## src/rtl/alu_arbiter_pkg.sv

```systemverilog
// Shared definitions for the two-requester ALU arbiter: FSM states,
// requester ids and the ALU opcode map used by the execute path.
package alu_arbiter_pkg;

    typedef enum logic [1:0] {
        ST_IDLE  = 2'd0,
        ST_ISSUE = 2'd1,
        ST_RESP  = 2'd2
    } arb_state_t;

    localparam logic REQ_EXEC = 1'b0;
    localparam logic REQ_ADDR = 1'b1;

    localparam logic [2:0] ALU_ADD  = 3'b000;
    localparam logic [2:0] ALU_SUB  = 3'b001;
    localparam logic [2:0] ALU_AND  = 3'b010;
    localparam logic [2:0] ALU_OR   = 3'b011;
    localparam logic [2:0] ALU_XOR  = 3'b100;
    localparam logic [2:0] ALU_SHL  = 3'b101;
    localparam logic [2:0] ALU_SHR  = 3'b110;
    localparam logic [2:0] ALU_PASS = 3'b111;

    function automatic logic [1:0] onehot_id(input logic id);
        return id ? 2'b10 : 2'b01;
    endfunction

endpackage

```

## src/rtl/alu_arbiter_rr_arbiter2.sv

```systemverilog
// Two-way grant logic: round-robin on last_grant or fixed priority to
// the execute stage. Grant is combinational; last_grant moves on accept.
module alu_arbiter_rr_arbiter2
    import alu_arbiter_pkg::*;
#(
    parameter bit RR_ENABLE = 1'b1
) (
    input  logic       clk,
    input  logic       rst_n,
    input  logic       enable,
    input  logic [1:0] valid,
    input  logic       update,
    output logic [1:0] grant
);

    logic       last_grant_r;
    logic [1:0] grant_s;

    // Pick at most one valid requester while the arbiter is open
    always_comb begin
        grant_s = 2'b00;
        if (enable) begin
            case (valid)
                2'b01:   grant_s = 2'b01;
                2'b10:   grant_s = 2'b10;
                2'b11: begin
                    if (RR_ENABLE) begin
                        grant_s = onehot_id(~last_grant_r);
                    end else begin
                        grant_s = onehot_id(REQ_EXEC);
                    end
                end
                default: grant_s = 2'b00;
            endcase
        end else begin
            grant_s = 2'b00;
        end
    end

    // Remember who was served last so contention alternates
    always_ff @(posedge clk or negedge rst_n) begin
        if (!rst_n) begin
            last_grant_r <= REQ_ADDR;
        end else if (update) begin
            last_grant_r <= grant_s[1];
        end
    end

    assign grant = grant_s;

endmodule

```

## src/rtl/alu_arbiter.sv

```systemverilog
// Shares one combinational ALU between the execute stage (id 0) and the
// address/PC unit (id 1): accept, issue for one cycle, hold the response.
module alu_arbiter
    import alu_arbiter_pkg::*;
#(
    parameter int DATA_WIDTH = 8,
    parameter int OP_WIDTH   = 3,
    parameter bit RR_ENABLE  = 1'b1
) (
    input  logic                  clk,
    input  logic                  rst_n,
    input  logic                  req0_valid,
    input  logic                  req1_valid,
    output logic                  req0_ready,
    output logic                  req1_ready,
    input  logic [DATA_WIDTH-1:0] req0_op1,
    input  logic [DATA_WIDTH-1:0] req0_op2,
    input  logic [DATA_WIDTH-1:0] req1_op1,
    input  logic [DATA_WIDTH-1:0] req1_op2,
    input  logic [OP_WIDTH-1:0]   req0_op,
    input  logic [OP_WIDTH-1:0]   req1_op,
    output logic [DATA_WIDTH-1:0] alu_operand1,
    output logic [DATA_WIDTH-1:0] alu_operand2,
    output logic [OP_WIDTH-1:0]   alu_op,
    input  logic [DATA_WIDTH-1:0] alu_result,
    input  logic                  alu_zero_flag,
    input  logic                  alu_overflow_flag,
    output logic                  rsp_valid,
    input  logic                  rsp_ready,
    output logic                  rsp_id,
    output logic [DATA_WIDTH-1:0] rsp_result,
    output logic                  rsp_zero,
    output logic                  rsp_overflow,
    output logic                  busy
);

    arb_state_t            state_r;
    logic [DATA_WIDTH-1:0] op1_r;
    logic [DATA_WIDTH-1:0] op2_r;
    logic [OP_WIDTH-1:0]   aop_r;
    logic                  id_r;
    logic                  rsp_valid_r;
    logic [DATA_WIDTH-1:0] rsp_result_r;
    logic                  rsp_zero_r;
    logic                  rsp_overflow_r;

    logic                  open_s;
    logic [1:0]            grant_s;
    logic                  accept_s;
    logic                  sel_id_s;
    logic [DATA_WIDTH-1:0] sel_op1_s;
    logic [DATA_WIDTH-1:0] sel_op2_s;
    logic [OP_WIDTH-1:0]   sel_op_s;

    // rst_n gates the grant so readies read 0 for the whole reset window
    assign open_s = (state_r == ST_IDLE) && rst_n;

    alu_arbiter_rr_arbiter2 #(
        .RR_ENABLE (RR_ENABLE)
    ) u_arb (
        .clk    (clk),
        .rst_n  (rst_n),
        .enable (open_s),
        .valid  ({req1_valid, req0_valid}),
        .update (accept_s),
        .grant  (grant_s)
    );

    // A grant is only ever given to a valid requester, so any grant is an accept
    assign accept_s = |grant_s;

    // Route the granted requester's payload toward the drive registers
    always_comb begin
        sel_id_s = grant_s[1];
        if (grant_s[1]) begin
            sel_op1_s = req1_op1;
            sel_op2_s = req1_op2;
            sel_op_s  = req1_op;
        end else begin
            sel_op1_s = req0_op1;
            sel_op2_s = req0_op2;
            sel_op_s  = req0_op;
        end
    end

    // Accept, issue and response-hold sequencing
    always_ff @(posedge clk or negedge rst_n) begin
        if (!rst_n) begin
            state_r        <= ST_IDLE;
            op1_r          <= {DATA_WIDTH{1'b0}};
            op2_r          <= {DATA_WIDTH{1'b0}};
            aop_r          <= {OP_WIDTH{1'b0}};
            id_r           <= 1'b0;
            rsp_valid_r    <= 1'b0;
            rsp_result_r   <= {DATA_WIDTH{1'b0}};
            rsp_zero_r     <= 1'b0;
            rsp_overflow_r <= 1'b0;
        end else begin
            case (state_r)
                ST_IDLE: begin
                    if (accept_s) begin
                        op1_r   <= sel_op1_s;
                        op2_r   <= sel_op2_s;
                        aop_r   <= sel_op_s;
                        id_r    <= sel_id_s;
                        state_r <= ST_ISSUE;
                    end
                end
                ST_ISSUE: begin
                    rsp_result_r   <= alu_result;
                    rsp_zero_r     <= alu_zero_flag;
                    rsp_overflow_r <= alu_overflow_flag;
                    rsp_valid_r    <= 1'b1;
                    state_r        <= ST_RESP;
                end
                ST_RESP: begin
                    if (rsp_ready) begin
                        rsp_valid_r <= 1'b0;
                        state_r     <= ST_IDLE;
                    end
                end
                default: begin
                    rsp_valid_r <= 1'b0;
                    state_r     <= ST_IDLE;
                end
            endcase
        end
    end

    assign req0_ready   = grant_s[0];
    assign req1_ready   = grant_s[1];
    assign alu_operand1 = op1_r;
    assign alu_operand2 = op2_r;
    assign alu_op       = aop_r;
    assign rsp_valid    = rsp_valid_r;
    assign rsp_id       = id_r;
    assign rsp_result   = rsp_result_r;
    assign rsp_zero     = rsp_zero_r;
    assign rsp_overflow = rsp_overflow_r;
    assign busy         = (state_r != ST_IDLE);

endmodule

```

## config.mk

```make
export PLATFORM = ihp-sg13g2
export DESIGN_NAME = alu_arbiter
export DESIGN_NICKNAME = d
export VERILOG_FILES = /design/src/rtl/alu_arbiter_pkg.sv /design/src/rtl/alu_arbiter_rr_arbiter2.sv /design/src/rtl/alu_arbiter.sv
export SDC_FILE = /design/constraint.sdc
export NUM_CORES = 1
export LEC_CHECK = 0
export BUFFER_PORTS_ARGS = -buffer_cell sg13g2_buf_4
export CAP_MARGIN = 40
export CORE_UTILIZATION = 50
export DETAILED_ROUTE_END_ITERATION = 10
export PLACE_DENSITY = 0.86
export SLEW_MARGIN = 20
export SYNTH_ARGS = -nofsm -noshare
export SYNTH_HDL_FRONTEND = slang
export SYNTH_HIERARCHICAL = 1
export SYNTH_SLANG_ARGS = --single-unit
```

## constraint.sdc

```tcl
create_clock -name clk -period 2.01 [get_ports clk]
set_input_delay 0.201 -clock clk [delete_from_list [all_inputs] [get_ports clk]]
set_output_delay 0.201 -clock clk [all_outputs]
set_load 0.01 [all_outputs]
```

==> results.ini, run 1 <==
[setup_path]
cp-end-kind = flop
cp_slowest_cell = sg13g2_buf_1
worstSetupPathType = reg -> reg
critical_path.reg2reg.endpoint = alu_operand2[0]$_DFFE_PN0P_
slowest_delay_ps = 250
cp_data_required_time_ps = 2110
start_kind = flop
reg2reg_from = state_r[0]$_DFFE_PN0P_
origin_of_the_worst_setup_path = state_r[0]$_DFFE_PN0P_
reg2regPathDepth = 8
timing.critical_path.cells = nor2_2 > and2_1 > nand2_2 > a21oi_2 > buf_1 > buf_1 > mux2_1 > mux2_1
cp_max_fo = 8
critPathArrivalTime_ps = 1650
regToRegSetupSlack_ps = 460

[power]
net-switching-power_mw = 0.620
power_density_nw_per_um2 = 662
p_clk_share_pct = 11.9
seq_power_share_pct = 53.6
power_leakage_nw = 112
p_sw_share_pct = 22.2
vdd.ir_drop.worst_mv = 16.9
intPower_mw = 2.17
sum_of_internal_switching_and_leakage_power_mw = 2.79
share_comb_of_total_power_pct = 34.5

[logic_synthesis]
yosys.area.top_type_share_pct = 59.3
ys_ff_latch = 34
yosys.cell_types.count = 17
synthesis.nets = 161
postSynthCellCount = 108
ys_seq_area_share_pct = 59.3
most_area_consuming_cells_after_synthesis = sg13g2_dfrbpq_1 59%, sg13g2_mux2_1 31%, sg13g2_buf_8 1.7%
synthesis.area_per_instance_um2 = 26.0
synth_area_leader_cell = sg13g2_dfrbpq_1
synth-warning-count = 4
synthesis.area_um2 = 2810

[die]
fp.coreArea_um2 = 5340
start_util_pct = 52.6
std_cell_rows = 19
die_height_um = 110
die_width_um = 110
design.die.area_um2 = 12100
ioPinCount = 87
tap-cell-count = 0

[min_path]
worstHoldPathCells = 2
min_from = alu_zero_flag
min-delay-path-class = in -> reg
holdPathEnd = rsp_zero$_DFFE_PN0P_

[finish]
area.growth.synth_to_final_pct = 50.2
diodes = 0
post_route_cells_drive_above_1_share_pct = 47.2
utilization_pct = 78.9
finish.instance_area_um2 = 4220
finish.net_count = 263

[clocking]
post-cts-setup-buffer-count = 0
clockRootBuffer = sg13g2_buf_4
cts_hold_repair.buffers = 0
cts_inserted_buffers = 9
insertion_delay_ps = 220
cts.path.max_buffers = 2
clk_transition_reported_paths_ps = 40
ctsResizeCount = 0
cts_max_level = 3
tritoncts_clock_tree = built
sink_count = 34

[drt]
drt-vias-per-instance = 5.50
initialDrtViolationCount = 76
route.vias.total = 1177
detail_route.drc_violations = 0
detail-route-antenna-nets = 0
detail_route.first_pass.iterations = 4
postRouteWirelength_mm = 6.53
avgRoutedWirePerCell_um = 30.5

[timing]
final.setup.worst_slack_ps = 461
setup_tns_ps = 0
grt_setup_unrepaired = no
max_freq_mhz = 646
max_slew.worst_pin.slew_ps = 230
min_period_over_period_pct = 77.1
clock_skew_ps = 5.61
report.final.slew_viol_count = 0
final_hold_viols = 0
post-route-min-period_ps = 1550
max_fanout_violation_count = 0
finalSetupViolations = 0
slew_headroom_pct = 90.8

[global_route]
grt_remaining_overflow = 0
grt_antenna_before_repair = 0
grt_use_total_pct = 7.75
first_global_vias = 1287
grt_max_degree = 9
first_pass_grt_wire_length_mm = 9.68

[place]
placed_area_um2 = 4060
port_buffers = 86
placement_setup_slack_ps = 489
global_placer_s_final_weighted_congestion = 0.546
hpwl_mm = 5.56

[run_status]
run_status = finished, final reports clean

[run]
max-cap-violations = 0

==> through the flow <==
step	std cells	hold WS [ps]
2_1_floorplan	108	298
3_3_place_gp	199	308
3_5_place_dp	199	311
4_1_cts	214	166
5_1_grt	214	156
6_report	214	173
==> routing by layer <==
| metal | GRT usage [%] | routed length [µm] |
|---|---|---|
| Metal5 | 0 | 0 |
| Metal4 | 0 | 104 |
| Metal3 | 9.73 | 2370 |
| Metal2 | 23.1 | 4060 |
==> cell type report <==
class | instances | area (µm²)
fillers | 199 | 1120
multi-input cells | 65 | 1050
clock buffers | 9 | 131
inverters | 4 | 21.8
repair buffers | 96 | 1320
flip-flops and latches | 34 | 1670
clock inverters | 6 | 32.7
==> critical path: cells and delay by family, from the launching register on <==
kind | cells | cell delay, ps
flops | 1 | 220
compound gates | 1 | 130
simple gates | 3 | 310
mux | 2 | 330
buf+inv | 2 | 440
==> layout by cell type, fill, tap and decap left out <==
cell	count
sg13g2_buf_4	95
sg13g2_mux2_1	48
sg13g2_dfrbpq_1	34
sg13g2_inv_1	10
sg13g2_buf_1	10
sg13g2_a21oi_1	2
sg13g2_a21o_1	2
sg13g2_o21ai_1	2
sg13g2_nor2_1	2
sg13g2_a21oi_2	2
sg13g2_nor2_2	1
sg13g2_or2_1	1
sg13g2_and2_1	1
sg13g2_and2_2	1
sg13g2_nor2b_2	1
sg13g2_nand2_2	1
sg13g2_nand2_1	1
==> synth_stat cells <==
library cell     instances
sg13g2_mux2_1           48
sg13g2_dfrbpq_1         34
sg13g2_inv_1             4
sg13g2_buf_2             3
sg13g2_a21o_1            2
sg13g2_a21oi_1           2
sg13g2_a21oi_2           2
sg13g2_buf_8             2
sg13g2_nor2_1            2
sg13g2_o21ai_1           2
sg13g2_and2_1            1
sg13g2_and2_2            1
sg13g2_nand2_1           1
sg13g2_nand2_2           1
sg13g2_nor2_2            1
sg13g2_nor2b_2           1
sg13g2_or2_1             1
==> power by group through the flow <==
stage / combinational (mW) / clock [mW] / sequential [mW]
4_1_cts: 0.980 / 0.337 / 1.50
3_3_place_gp: 0.951 / 0 / 1.50
2_1_floorplan: 0.413 / 0 / 1.53
3_5_place_dp: 0.973 / 0 / 1.51
6_report: 0.964 / 0.331 / 1.50
5_1_grt: 1.03 / 0.370 / 1.52
==> kinds of logic (layout without fill, tap and decap cells) <==
kind of cell | after synthesis | in the layout | share of synthesized area [%]
buffers and inverters | 9 | 115 | 3.42
and+or+nand+nor | 9 | 9 | 3.04
muxes | 48 | 48 | 31.0
DFF | 34 | 34 | 59.3
AOI/OAI and AO/OA | 8 | 8 | 3.23
==> how the worst max path moves through the flow <==
stage                                             end  slack [ps]
after floorplan                 alu_op[0]$_DFFE_PN0P_         790
after global placement    alu_operand1[0]$_DFFE_PN0P_         570
after detailed placement  alu_operand1[7]$_DFFE_PN0P_         490
after CTS                 alu_operand2[4]$_DFFE_PN0P_         470
after global routing            alu_op[0]$_DFFE_PN0P_         340
final                     alu_operand2[0]$_DFFE_PN0P_         460
==> registers in the layout, summed over array words and instances (netlist names) <==
name	cells
alu_op	3
rsp_result	8
rsp_zero	1
alu_operand2	8
rsp_valid	1
rsp_overflow	1
u_arb/last_grant_r	1
alu_operand1	8
state_r	2
rsp_id	1
No activity file was read; power rests on OpenSTA's default activity.
==> run 2: changes to the inputs <==
--- a/config.mk
+++ b/config.mk
@@ -7,9 +7,9 @@
 export LEC_CHECK = 0
 export BUFFER_PORTS_ARGS = -buffer_cell sg13g2_buf_4
 export CAP_MARGIN = 40
-export CORE_UTILIZATION = 50
+export CORE_UTILIZATION = 42
 export DETAILED_ROUTE_END_ITERATION = 10
-export PLACE_DENSITY = 0.86
+export PLACE_DENSITY = 0.77
 export SLEW_MARGIN = 20
 export SYNTH_ARGS = -nofsm -noshare
 export SYNTH_HDL_FRONTEND = slang
==> constraint.sdc (replaced) <==
create_clock -name clk -period 1.31 [get_ports clk]
set_input_delay 0.131 -clock clk [delete_from_list [all_inputs] [get_ports clk]]
set_output_delay 0.131 -clock clk [all_outputs]
set_load 0.01 [all_outputs]
==> results.ini, run 2 (synthesis gave the netlist of run 1 again) <==
[place]
port_buffers = 86
global_placer_s_final_weighted_congestion = 0.558
hpwl_mm = 5.42
placed_area_um2 = 4100

[clocking]
cts_inserted_buffers = 9
insertion_delay_ps = 220
clk_transition_reported_paths_ps = 40
cts_max_level = 3
cts.path.max_buffers = 2
sink_count = 34
clockRootBuffer = sg13g2_buf_4
tritoncts_clock_tree = built

[finish]
layout.filler_cells = 310
finish.net_count = 270
diodes = 0
layout_common_cells = 97 x sg13g2_buf_4, 48 x sg13g2_mux2_1, 32 x sg13g2_dfrbpq_1, 11 x sg13g2_buf_1, 10 x sg13g2_inv_1
utilization_pct = 66.7
finish.instance_area_um2 = 4290
post_route_cells_drive_above_1_share_pct = 49.3
layout_commonest_cell = sg13g2_buf_4
area.growth.synth_to_final_pct = 52.9

[power]
power_density_nw_per_um2 = 1000
power_leakage_nw = 172
sum_of_internal_switching_and_leakage_power_mw = 4.31
vdd.ir_drop.worst_mv = 5.01

[timing]
slew_headroom_pct = 91.1
report.final.slew_viol_count = 0
post-route-min-period_ps = 1260
max_fanout_violation_count = 0
final_hold_viols = 0
max_slew.worst_pin.slew_ps = 224
min_period_over_period_pct = 96.6
finalSetupViolations = 0
max_freq_mhz = 791
clock_skew_ps = 4.38

[die]
fp.coreArea_um2 = 6440
die_width_um = 117
die_height_um = 117
start_util_pct = 43.6
tap-cell-count = 0
ioPinCount = 87
design.die.area_um2 = 13600
std_cell_rows = 21

[global_route]
grt_max_degree = 9
first_global_vias = 1337
grt_use_total_pct = 6.71
grt_antenna_before_repair = 0
grt_remaining_overflow = 0
first_pass_grt_wire_length_mm = 9.75

[setup_path]
reg2reg_from = state_r[1]$_DFFE_PN0P_
timing.critical_path.cells = nor2_2 > and2_1 > nand2_2 > a21oi_2 > or2_1 > and2_2 > buf_1 > mux2_1
critical-path-top-delay-family = simple AND/OR/NAND/NOR gates
origin_of_the_worst_setup_path = state_r[1]$_DFFE_PN0P_
start_kind = flop
critical_path_cell_count = 8
cp-end-kind = flop
critical_path.reg2reg.endpoint = alu_operand2[3]$_DFFE_PN0P_
critical_path_buf_inv_count = 1
critical_path.endpoint = alu_operand2[3]$_DFFE_PN0P_
slowest_delay_ps = 200
cp_max_fo = 5
cp_data_required_time_ps = 1410
cp_slowest_cell = sg13g2_dfrbpq_2
worstSetupPathType = reg -> reg
reg2regPathDepth = 8
critPathArrivalTime_ps = 1370
regToRegSetupSlack_ps = 50

[drt]
detail-route-antenna-nets = 0
drt-vias-per-instance = 5.14
postRouteWirelength_mm = 6.39
route.vias.total = 1137
detail_route.first_pass.iterations = 4
detail_route.drc_violations = 0
initialDrtViolationCount = 58
avgRoutedWirePerCell_um = 28.9

[min_path]
min-delay-path-class = in -> reg

[run_status]
run_status = finished, final reports clean

[run]
max-cap-violations = 0

run 2: cell count changes in the layout (fill, tap and decap cells not counted):
| cell | delta |
|---|---|
| sg13g2_buf_4 | +2 |
| sg13g2_dfrbpq_2 | +2 |
| sg13g2_dfrbpq_1 | -2 |
| sg13g2_buf_2 | +4 |
| sg13g2_buf_1 | +1 |
run 2: worst min path at each step:
stage                     slack, ps                   endpoint                      start  cells after the start
after CTS                       100  rsp_result[0]$_DFFE_PN0P_              alu_result[0]                      2
after floorplan                 230      alu_op[0]$_DFFE_PN0P_                      rst_n                      0
after detailed placement        320  rsp_result[3]$_DFFE_PN0P_  rsp_result[3]$_DFFE_PN0P_                      1
after global placement          310      rsp_valid$_DFFE_PN0P_      rsp_valid$_DFFE_PN0P_                      2
final                           110  rsp_result[0]$_DFFE_PN0P_              alu_result[0]                      2
after global routing             80  rsp_result[0]$_DFFE_PN0P_              alu_result[0]                      2
run 2: per-layer routing:
layer	global-route usage [%]	vias to the layer above	wire (µm)
Metal3	10.1	13	2670
Metal2	17.8	495	3670
Metal5	0	-	0
Metal4	0	0	48
Metal1	-	629	-
run 2: timing repair:
item / 4_1_cts / 5_1_grt
setup buffers: 2 / 1
setup endpoints to repair: 12 / 19
gates resized for setup: 1 / 5
hold buffers: 0 / 0
run 2: cell type report:
type                            instances  area (µm²)  area share, %
Clock buffer                            9         131           3.04
Clock inverter                          6        32.7          0.760
Inverter                                4        21.8          0.507
Multi-Input combinational cell         65        1050           24.4
Sequential cell                        34        1670           38.9
Timing Repair Buffer                  103        1390           32.4
run 2: through the flow:
stage / setup TNS (ps) / hold WS, ps / std cells / worst slack [ps]
floorplan: 0 / 228 / 108 / 94.1
global placement: 0 / 311 / 203 / 70.4
detailed placement: -0.720 / 315 / 203 / -0.720
CTS: 0 / 97.9 / 220 / 27.4
global route: -143 / 82.4 / 221 / -19.5
finish: 0 / 106 / 221 / 45.1
run 2: power breakdown:
part,internal [mW],switching [mW],total (mW)
Sequential,2.10,0.188,2.29
Combinational,1.00,0.506,1.51
Clock,0.265,0.244,0.509
Total,3.37,0.938,4.31
==> run 3: changes to the inputs <==
--- a/config.mk
+++ b/config.mk
@@ -5,11 +5,11 @@
 export SDC_FILE = /design/constraint.sdc
 export NUM_CORES = 1
 export LEC_CHECK = 0
-export BUFFER_PORTS_ARGS = -buffer_cell sg13g2_buf_4
 export CAP_MARGIN = 40
-export CORE_UTILIZATION = 42
+export CORE_UTILIZATION = 54
 export DETAILED_ROUTE_END_ITERATION = 10
-export PLACE_DENSITY = 0.77
+export DONT_BUFFER_PORTS = 1
+export PLACE_DENSITY = 0.76
 export SLEW_MARGIN = 20
 export SYNTH_ARGS = -nofsm -noshare
 export SYNTH_HDL_FRONTEND = slang
==> results.ini, run 3 (synthesis gave the netlist of run 1 again) <==
[clocking]
clockRootBuffer = sg13g2_buf_4
cts_inserted_buffers = 9
tritoncts_clock_tree = built
insertion_delay_ps = 220
cts.path.max_buffers = 2
cts_max_level = 3
sink_count = 34
clk_transition_reported_paths_ps = 40

[die]
design.die.area_um2 = 11500
tap-cell-count = 0
ioPinCount = 87
die_height_um = 107
start_util_pct = 57.7
die_width_um = 107
fp.coreArea_um2 = 4870
std_cell_rows = 18

[place]
post-place-cells = 112
hpwl_mm = 4.26
global_placer_s_final_weighted_congestion = 0.557
port_buffers = 0

[min_path]
min-delay-path-class = in -> async

[timing]
grt_setup_unrepaired = no
max_freq_mhz = 810
max_slew.worst_pin.slew_ps = 213
finalSetupViolations = 0
setup_tns_ps = 0
clock_skew_ps = 3.19
report.final.slew_viol_count = 0
final_hold_viols = 0
min_period_over_period_pct = 94.2
slew_headroom_pct = 91.5
max_fanout_violation_count = 0
post-route-min-period_ps = 1230

[drt]
detail_route.drc_violations = 0
drt-vias-per-instance = 6.54
initialDrtViolationCount = 51
postRouteWirelength_mm = 5.30
avgRoutedWirePerCell_um = 39.9
detail_route.first_pass.iterations = 4
detail-route-antenna-nets = 0
route.vias.total = 870

[finish]
finish.net_count = 182
layout_common_cells = 48 x sg13g2_mux2_1, 34 x sg13g2_dfrbpq_1, 11 x sg13g2_buf_4, 10 x sg13g2_inv_1, 8 x sg13g2_buf_1
layout_commonest_cell = sg13g2_mux2_1
diodes = 0
area.growth.synth_to_final_pct = 9.43
post_route_cells_drive_above_1_share_pct = 15.0
layoutNonFillerInstCount = 133
utilization_pct = 63.2

[global_route]
grt_use_total_pct = 6.30
grt_max_degree = 36
grt_antenna_before_repair = 0
first_pass_grt_wire_length_mm = 7.18
first_global_vias = 953
grt_remaining_overflow = 0

[setup_path]
start_kind = flop
reg2reg_from = state_r[0]$_DFFE_PN0P_
regToRegSetupSlack_ps = 80
slowest_delay_ps = 210
reg2regPathDepth = 8
timing.critical_path.cells = nor2_2 > and2_1 > nand2_2 > a21oi_2 > buf_4 > buf_4 > mux2_1 > mux2_1
cp_slowest_cell = sg13g2_dfrbpq_1
cp_data_required_time_ps = 1410
critical_path.reg2reg.endpoint = alu_operand2[7]$_DFFE_PN0P_
cp_max_fo = 8
cp-end-kind = flop
critPathArrivalTime_ps = 1330
worstSetupPathType = reg -> reg

[run_status]
run_status = finished, final reports clean

[power]
power_density_nw_per_um2 = 1200
share_comb_of_total_power_pct = 20.4
p_sw_share_pct = 22.3
vdd.ir_drop.worst_mv = 6.74
p_clk_share_pct = 13.7
seq_power_share_pct = 65.8
power_leakage_nw = 133
sum_of_internal_switching_and_leakage_power_mw = 3.70
intPower_mw = 2.87
net-switching-power_mw = 0.827

[run]
max-cap-violations = 0

==> run 3: worst max path at each step <==
stage,depth (start not counted),end,slack [ps],start
floorplan,8,alu_op[0]$_DFFE_PN0P_,90,state_r[1]$_DFFE_PN0P_
global placement,8,alu_operand1[3]$_DFFE_PN0P_,70,state_r[0]$_DFFE_PN0P_
detailed placement,8,alu_operand2[7]$_DFFE_PN0P_,20,state_r[0]$_DFFE_PN0P_
CTS,8,alu_operand2[7]$_DFFE_PN0P_,3,state_r[0]$_DFFE_PN0P_
global route,8,alu_operand2[7]$_DFFE_PN0P_,5,state_r[0]$_DFFE_PN0P_
finish,8,alu_operand2[7]$_DFFE_PN0P_,80,state_r[0]$_DFFE_PN0P_
==> run 3: cell type report <==
type,count,area (µm²)
timing repair buffer,15,176
multi-input combinational,65,1050
clock inverter,6,32.7
sequential,34,1670
inverter,4,21.8
fill,227,1790
clock buffer,9,131
==> run 3: per-stage QoR <==
step / hold WS [ps] / worst slack, ps / cell area (µm²)
finish: 10.8 / 75.7 / 3070
global route: -3.50 / 4.96 / 3070
CTS: 10.9 / 2.66 / 2970
detailed placement: 240 / 19.0 / 2810
global placement: 247 / 66.3 / 2810
floorplan: 228 / 94.1 / 2810
==> run 3: power groups by stage <==
stage / Sequential, mW / Combinational (mW) / Clock [mW]
after detailed placement: 2.47 / 0.707 / 0
after floorplan: 2.35 / 0.633 / 0
after global placement: 2.47 / 0.673 / 0
after CTS: 2.46 / 0.709 / 0.523
after global routing: 2.49 / 0.820 / 0.560
final: 2.44 / 0.756 / 0.509
==> run 3: critical path: cells and delay by family, from the launching register on <==
family,cells,cell delay [ps]
muxes,2,300
buffers and inverters,2,280
DFF,1,210
AOI/OAI and AO/OA,1,80
and+or+nand+nor,3,240
==> run 3: layer usage <==
layer	routed length [µm]	global-route usage, %	vias to the layer above
Metal4	28	0	0
Metal5	0	0	-
Metal1	-	-	456
Metal3	2320	10.1	8
Metal2	2950	15.8	406
==> run 3: repair_timing <==
item                                    4_1_cts  5_1_grt
setup buffers                                 0        4
gates resized for setup                       0        6
endpoints found under the setup margin        0       16
hold buffers                                  0        2
hold endpoints to repair                      0        1
